$ cat src/rtl/pipe_mult.sv
// pipe_mult: WIDTH x WIDTH signed/unsigned multiplier, 3 registered stages; result visible 3 cycles after acceptance.
// One global enable stalls every stage while p is held (in_ready = !out_valid || out_ready); `MULT_ACC_EN adds a MAC accumulator.
module pipe_mult #(
   parameter int WIDTH = 16
) (
   input  logic               clk,
   input  logic               rst,
   input  logic               in_valid,
   output logic               in_ready,
   input  logic [WIDTH-1:0]   a,
   input  logic [WIDTH-1:0]   b,
   input  logic               is_signed,
`ifdef MULT_ACC_EN
   input  logic               acc_clr,
`endif
   output logic               out_valid,
   input  logic               out_ready,
   output logic [2*WIDTH-1:0] p
);
   localparam int HW = WIDTH / 2;
   localparam int PW = 2 * WIDTH;

   logic en;

   logic             s1_vld_q, s1_vld_d;
   logic [WIDTH-1:0] s1_a_q, s1_a_d;
   logic [WIDTH-1:0] s1_b_q, s1_b_d;
   logic             s1_sgn_q, s1_sgn_d;

   logic             s2_vld_q, s2_vld_d;
   logic [WIDTH-1:0] s2_a_q, s2_a_d;
   logic [WIDTH-1:0] s2_b_q, s2_b_d;
   logic             s2_sgn_q, s2_sgn_d;
   logic [WIDTH-1:0] pp_ll_q, pp_ll_d;
   logic [WIDTH-1:0] pp_hl_q, pp_hl_d;
   logic [WIDTH-1:0] pp_lh_q, pp_lh_d;
   logic [WIDTH-1:0] pp_hh_q, pp_hh_d;

   logic             out_vld_q, out_vld_d;
   logic [PW-1:0]    p_q, p_d;

   logic [PW-1:0]    u;
   logic [PW-1:0]    prod;

`ifdef MULT_ACC_EN
   logic             s1_clr_q, s1_clr_d;
   logic             s2_clr_q, s2_clr_d;
`endif

   assign en        = !out_vld_q || out_ready;
   assign in_ready  = en;
   assign out_valid = out_vld_q;
   assign p         = p_q;

   // Unsigned product from the four partials, then subtract the sign-bit weights for two's complement.
   always_comb begin
      u = {{WIDTH{1'b0}}, pp_ll_q}
        + ({{WIDTH{1'b0}}, pp_hl_q} << HW)
        + ({{WIDTH{1'b0}}, pp_lh_q} << HW)
        + {pp_hh_q, {WIDTH{1'b0}}};
      prod = u;
      if (s2_sgn_q) begin
         if (s2_a_q[WIDTH-1]) prod = prod - {s2_b_q, {WIDTH{1'b0}}};
         if (s2_b_q[WIDTH-1]) prod = prod - {s2_a_q, {WIDTH{1'b0}}};
      end
   end

   always_comb begin
      s1_vld_d  = s1_vld_q;
      s1_a_d    = s1_a_q;
      s1_b_d    = s1_b_q;
      s1_sgn_d  = s1_sgn_q;
      s2_vld_d  = s2_vld_q;
      s2_a_d    = s2_a_q;
      s2_b_d    = s2_b_q;
      s2_sgn_d  = s2_sgn_q;
      pp_ll_d   = pp_ll_q;
      pp_hl_d   = pp_hl_q;
      pp_lh_d   = pp_lh_q;
      pp_hh_d   = pp_hh_q;
      out_vld_d = out_vld_q;
      p_d       = p_q;
`ifdef MULT_ACC_EN
      s1_clr_d  = s1_clr_q;
      s2_clr_d  = s2_clr_q;
`endif
      if (en) begin
         s1_vld_d  = in_valid;
         s1_a_d    = a;
         s1_b_d    = b;
         s1_sgn_d  = is_signed;

         s2_vld_d  = s1_vld_q;
         s2_a_d    = s1_a_q;
         s2_b_d    = s1_b_q;
         s2_sgn_d  = s1_sgn_q;
         pp_ll_d   = {{HW{1'b0}}, s1_a_q[HW-1:0]}     * {{HW{1'b0}}, s1_b_q[HW-1:0]};
         pp_hl_d   = {{HW{1'b0}}, s1_a_q[WIDTH-1:HW]} * {{HW{1'b0}}, s1_b_q[HW-1:0]};
         pp_lh_d   = {{HW{1'b0}}, s1_a_q[HW-1:0]}     * {{HW{1'b0}}, s1_b_q[WIDTH-1:HW]};
         pp_hh_d   = {{HW{1'b0}}, s1_a_q[WIDTH-1:HW]} * {{HW{1'b0}}, s1_b_q[WIDTH-1:HW]};

         out_vld_d = s2_vld_q;
`ifdef MULT_ACC_EN
         s1_clr_d  = acc_clr;
         s2_clr_d  = s1_clr_q;
         // p_q doubles as the accumulator; bubbles leave it untouched.
         if (s2_vld_q) p_d = (s2_clr_q ? {PW{1'b0}} : p_q) + prod;
`else
         if (s2_vld_q) p_d = prod;
`endif
      end
   end

   always_ff @(posedge clk) begin
      if (rst) begin
         s1_vld_q  <= 1'b0;
         s1_a_q    <= '0;
         s1_b_q    <= '0;
         s1_sgn_q  <= 1'b0;
         s2_vld_q  <= 1'b0;
         s2_a_q    <= '0;
         s2_b_q    <= '0;
         s2_sgn_q  <= 1'b0;
         pp_ll_q   <= '0;
         pp_hl_q   <= '0;
         pp_lh_q   <= '0;
         pp_hh_q   <= '0;
         out_vld_q <= 1'b0;
         p_q       <= '0;
`ifdef MULT_ACC_EN
         s1_clr_q  <= 1'b0;
         s2_clr_q  <= 1'b0;
`endif
      end else begin
         s1_vld_q  <= s1_vld_d;
         s1_a_q    <= s1_a_d;
         s1_b_q    <= s1_b_d;
         s1_sgn_q  <= s1_sgn_d;
         s2_vld_q  <= s2_vld_d;
         s2_a_q    <= s2_a_d;
         s2_b_q    <= s2_b_d;
         s2_sgn_q  <= s2_sgn_d;
         pp_ll_q   <= pp_ll_d;
         pp_hl_q   <= pp_hl_d;
         pp_lh_q   <= pp_lh_d;
         pp_hh_q   <= pp_hh_d;
         out_vld_q <= out_vld_d;
         p_q       <= p_d;
`ifdef MULT_ACC_EN
         s1_clr_q  <= s1_clr_d;
         s2_clr_q  <= s2_clr_d;
`endif
      end
   end

endmodule
$ cat config.mk
export PLATFORM = ihp-sg13g2
export DESIGN_NAME = pipe_mult
export DESIGN_NICKNAME = d
export VERILOG_FILES = /design/src/rtl/pipe_mult.sv
export SDC_FILE = /design/constraint.sdc
export NUM_CORES = 1
export LEC_CHECK = 0
export ABC_AREA = 1
export BUFFER_PORTS_ARGS = -buffer_cell sg13g2_buf_2
export CAP_MARGIN = 20
export CORE_ASPECT_RATIO = 1.5
export CORE_MARGIN = 24
export CORE_UTILIZATION = 55
export CTS_CLUSTER_DIAMETER = 30
export DETAILED_ROUTE_END_ITERATION = 10
export PLACE_DENSITY = 0.85
export SYNTH_ARGS = -nofsm -noshare
export SYNTH_HDL_FRONTEND = slang
export SYNTH_SLANG_ARGS = --single-unit
$ cat constraint.sdc
create_clock -name clk -period 3.2 [get_ports clk]
set_clock_uncertainty 0.2 [all_clocks]
set_input_delay 0.64 -clock clk [delete_from_list [all_inputs] [get_ports clk]]
set_output_delay 0.64 -clock clk [all_outputs]
set_load 0.05 [all_outputs]
# Word-level counts from Yosys, hierarchy flattened
# Index checks and enable logic that the tools add are counted.
[op_classes]
addsub = 5
multipliers = 4
n_mux = 4
n_reduce_logical = 3
[op_table]
columns = ["cell", "n"]
rows = [
  ["$mux 32", 4],
  ["$mul 8x8->16", 4],
  ["$sub 32x32->32", 2],
  ["$add 26x32->32", 1],
  ["$add 25x24->26", 1],
  ["$add 16x24->25", 1],
  ["$reduce_and 2->1", 1],
  ["$logic_not 1->1", 1],
  ["$logic_or 1x1->1", 1],
]
[word_totals]
regBits = 165
out_inout_bits = 34
word_cells = 30

# Logic depth before layout (Yosys ltp)
[depth]
word_depth = 9
mapped_depth = 47
ltp_nobuf = 46

# Worst setup path before layout
# OpenSTA, ideal clock, no wires.
[synth_path]
kind = "flip-flop to flip-flop"
start = "reg pp_ll_q[9]"
end = "reg p_q[31] (netlist: p[31])"
t_arrival_ps = 3148
required_ps = 2877
path_slack_ps = -271
path_stages_with_launch = 41
path_cell_list = "dfrbpq_1 > buf_8 > xnor2_1 > nand2_1 > nand3_1 > o21ai_1 > nand2_2 > nand2_2 > nand2_2 > nand2_2 > nand2_2 > nand2_2 > nand3_1 > nand2_2 > nand3_1 > buf_4 > nand2_2 > nand3_1 > [5 not listed] > nand4_1 > xnor2_1 > nand2_2 > nor2b_2 > nand3_1 > nand3_1 > nand2_1 > xnor2_1 > nand3_1 > nand2_2 > nand3_1 > nand2_2 > nand2_2 > nand2_2 > nand3_1 > nand2_1 > nand2_2 > a21oi_2"
[synth_via]
elab_chain_cells = 9
[synth_lines]
columns = ["item", "line_no", "rtl"]
rows = [
  ["from (decl)", "34", "logic [WIDTH-1:0] pp_ll_q, pp_ll_d;"],
  ["from (signal assigned)", "143", "pp_ll_q <= pp_ll_d;"],
  ["$add 16x24->25 (*)", "58", "+ ({{WIDTH{1'b0}}, pp_hl_q} << HW)"],
  ["$add 25x24->26 (*)", "59", "+ ({{WIDTH{1'b0}}, pp_lh_q} << HW)"],
  ["$add 26x32->32 (*)", "60", "+ {pp_hh_q, {WIDTH{1'b0}}};"],
  ["$sub 32x32->32", "63", "if (s2_a_q[WIDTH-1]) prod = prod - {s2_b_q, {WIDTH{1'b0}}};"],
  ["$mux 32", "63", ""],
  ["$mux 32", "62", "if (s2_sgn_q) begin"],
  ["$sub 32x32->32", "64", "if (s2_b_q[WIDTH-1]) prod = prod - {s2_a_q, {WIDTH{1'b0}}};"],
  ["$mux 32", "64", ""],
  ["$mux 32 (*)", "62", ""],
  ["to (signal assigned)", "148", "p_q <= p_d;"],
  ["to (decl)", "40", "logic [PW-1:0] p_q, p_d;"],
]
# Every way passes the cells marked *; elsewhere a longest branch is shown, timed or not. The select of a mux whose other input is x is not followed.
# A chain may end at the register's enable or synchronous reset.

# Worst setup path in the final report
# Same ends and word-level chain as after synthesis.

==> results by group <==
Route
  • Vias: 24100
  • Post-DRT Antenna Nets: 0
  • DRC: 0
  • 1st-pass router iterations: 5
  • WL per Instance: 30.4 um
  • DRT Wirelength: 108000 um
  • Via/cell ratio: 6.81
  • Iter 0 DRT Violations: 3074

Clock network
  • CTS Buf Count: 49
  • Worst skew pair latency: 310 ps
  • Longest Clk Path Bufs: 3
  • Reg clk slew, reported paths: 20 ps
  • H-Tree Depth: 5
  • Root Driver: buf_16
  • CTS Sinks: 165
  • TritonCTS clock tree: done
  • Hold Buf Count CTS: 0

Min path
  • HP Class: flip-flop to flip-flop

Timing
  • Fin. max-slew vios: 0
  • RSZ-0062 raised after global routing: true
  • Fin crit share: 1.49
  • Worst-Margin Slew: 373 ps
  • Hold Fails Final Rpt: 0
  • Fin crit period: 4780 ps
  • Max Fclk: 0.209 GHz
  • # setup viols final: 40
  • Worst slew margin: 0.851
  • Setup ws final: -1580 ps
  • Max-fanout violation count: 1

Power
  • Pwr/cell area: 229 nW/um2
  • Logic pwr share: 0.316
  • Clk pwr share: 0.344
  • Power Total: 9.26 mW
  • Int Pwr: 6.42 mW
  • Sw Ratio: 0.307
  • NetSw: 2.85 mW
  • Maximum vdd drop: 0.00822 V
  • Leak Pwr: 1230 nW
  • Sequential Power Share: 0.339

Setup path
  • Family with the most delay on the worst path: simple AND/OR/NAND/NOR gates
  • WP data required: 3170 ps
  • Critical path's largest stage delay: 230 ps
  • Critical Path AT: 4750 ps
  • Critical path class: flip-flop to flip-flop
  • Type of origin of the critical path: flip-flop
  • WP buf/inv: 8
  • Crit path max fanout: 3
  • Critical path's slowest cell: dfrbpq_2
  • Setup crit end kind: flip-flop
  • Most frequent CP cell: nand2_2

Synthesis
  • Post-Synthesis Cells: 2581
  • Distinct cells, synth: 31
  • Seq cells post-synth: 165
  • Avg Inst Size Synth: 11.9 um2
  • Mapped Area: 30700 um2
  • Synth warnings: 1
  • Sequential area share after synthesis: 0.263

Die
  • Initial Util: 0.562
  • FP Rows: 75
  • Core area: 54600 um2
  • # IOs: 71
  • Die W: 241 um
  • # Taps: 0
  • Die ar.: 81200 um2
  • Die Ht: 337 um

Layout
  • Fin nets: 3574
  • Fillers: 2137
  • Synthesis-to-layout area growth: 32.0%
  • Layout cell share with drive strength beyond 1: 0.113
  • Multi-input logic area: 20800 um2
  • Core Util, Final: 0.742
  • Max reg flops: 32
  • Sequential Area: 8130 um2

Global routing
  • Largest net degree at the start of global routing: 17
  • First-pass GRT wire length: 135000 um
  • Grt ovf: 0
  • Vias in the first global route: 19700
  • GRT Util Overall: 0.143
  • Antenna violations before repair: 1

Place
  • HPWL Detailed: 51800 um
  • Port bufs: 70
  • Gpl congestion: 0.492

Status
  • Status: complete, but fails checks
  • Failing checks: fanout limit, setup timing

Run
  • Max Cap Viol: 0
-- synth_stat cells --
library cell,n,share of area
nor2_1,160,0.038
nor2b_2,4,0.0017
nand2b_1,85,0.025
and2_1,27,0.0080
or2_1,8,0.0024
buf_8,2,0.0015
xor2_1,203,0.096
nand2_1,499,0.12
nor3_1,5,0.0015
a21oi_1,317,0.094
buf_2,1,0.00030
nand2b_2,2,0.00095
dfrbpq_1,165,0.26
nor2b_1,94,0.028
inv_2,2,0.00047
xnor2_1,269,0.13
nand3b_1,7,0.0029
a22oi_1,10,0.0035
nand2_2,37,0.013
a21oi_2,2,0.00095
nor2_2,6,0.0021
nand3_1,78,0.023
nor4_1,2,0.00071
buf_1,128,0.030
o21ai_1,221,0.065
nand4_1,3,0.0011
inv_1,213,0.038
tiehi,1,0.00024
a221oi_1,2,0.00095
buf_4,3,0.0014
a21o_1,25,0.010
-- cells by family (layout without fill, tap and decap cells) --
| logic type | count (synthesis) | in the layout | synth area share |
|---|---|---|---|
| compound gates | 577 | 577 | 0.175 |
| xor+xnor | 472 | 472 | 0.223 |
| buf+inv | 349 | 1144 | 0.0718 |
| flops | 165 | 165 | 0.263 |
| other cells | 1 | 166 | 0.000237 |
| simple gates | 1017 | 1017 | 0.266 |
-- worst register-to-register path: cells and delay by family (launching register included) --
kind | cells | stage delay [ps]
and+or+nand+nor | 33 | 2780
AOI/OAI and AO/OA | 5 | 460
buffers and inverters | 8 | 780
DFF | 1 | 230
xor gates and xnor gates | 1 | 220
-- final timing paths --
check	startpoint	end	slack, ps	depth (start not counted)
setup / recovery	pp_ll_q[9]	p[31]	-1580	47
hold / removal	pp_ll_q[5]	p[5]	90	2
setup reg to reg	pp_ll_q[9]	p[31]	-1580	47
hold reg to reg	pp_ll_q[5]	p[5]	90	2
-- through the flow --
stage | area [um2] | setup slack (ps) | instances | hold WS [ps] | setup TNS [ps]
finish | 40500 | -1580 | 3541 | 95.0 | -26440
global route | 40500 | -1690 | 3541 | 113 | -30310
CTS | 39200 | -648 | 3453 | 89.2 | -7320
detailed placement | 34500 | -620 | 3076 | 83.2 | -3740
global placement | 34500 | -366 | 3076 | 76.5 | -1740
floorplan | 31900 | -271 | 2745 | 66.1 | -821
-- what timing repair did --
item / in CTS / in global routing
setup buffers: 324 / 210
setup endpoints to repair: 17 / 37
resized for setup: 41 / 176
pin swaps: 30 / 151
-- routing by layer --
layer	global-route usage	wire length [um]
Metal2	0.366	43800
Metal3	0.173	35000
Metal4	0.0594	28200
Metal5	0	589
-- cell type report --
type | count | share of cell area
Multi-Input combinational cell | 2066 | 0.514
Antenna cell | 1 | 0.000134
Inverter | 215 | 0.0293
Clock buffer | 49 | 0.0549
Tie cell | 165 | 0.0296
Clock inverter | 5 | 0.000672
Timing Repair Buffer | 875 | 0.171
Sequential cell | 165 | 0.201
-- power by group through the flow --
stage | Clock [mW] | Sequential, mW | Combinational [mW]
6_report | 3.19 | 3.15 | 2.93
5_1_grt | 3.27 | 3.15 | 3.08
4_1_cts | 3.09 | 3.11 | 2.35
3_5_place_dp | 0 | 3.12 | 2.09
3_3_place_gp | 0 | 3.12 | 2.00
2_1_floorplan | 0 | 3.12 | 1.50
-- layout by cell type (no fill, tap or decap), types with 2 or more instances in the layout --
cell type | synthesis | final
nor2b_2 | 4 | 13
nand3b_1 | 7 | 7
a21o_1 | 25 | 25
nor4_1 | 2 | 2
buf_4 | 3 | 8
nor2_1 | 160 | 150
buf_1 | 128 | 717
dfrbpq_2 | 0 | 25
nand2_2 | 37 | 100
inv_1 | 213 | 212
buf_8 | 2 | 16
nor3_1 | 5 | 5
nand4_1 | 3 | 3
nand2b_2 | 2 | 3
dfrbpq_1 | 165 | 140
o21ai_1 | 221 | 221
buf_16 | 0 | 49
xor2_1 | 203 | 203
a21oi_2 | 2 | 27
a221oi_1 | 2 | 2
or2_1 | 8 | 8
nor2_2 | 6 | 16
inv_2 | 2 | 7
a22oi_1 | 10 | 10
a21oi_1 | 317 | 292
nand3_1 | 78 | 78
nor2b_1 | 94 | 85
nand2b_1 | 85 | 84
xnor2_1 | 269 | 269
nand2_1 | 499 | 436
buf_2 | 1 | 134
and2_1 | 27 | 26
tiehi | 1 | 165
No activity file was read; power rests on OpenSTA's default activity.
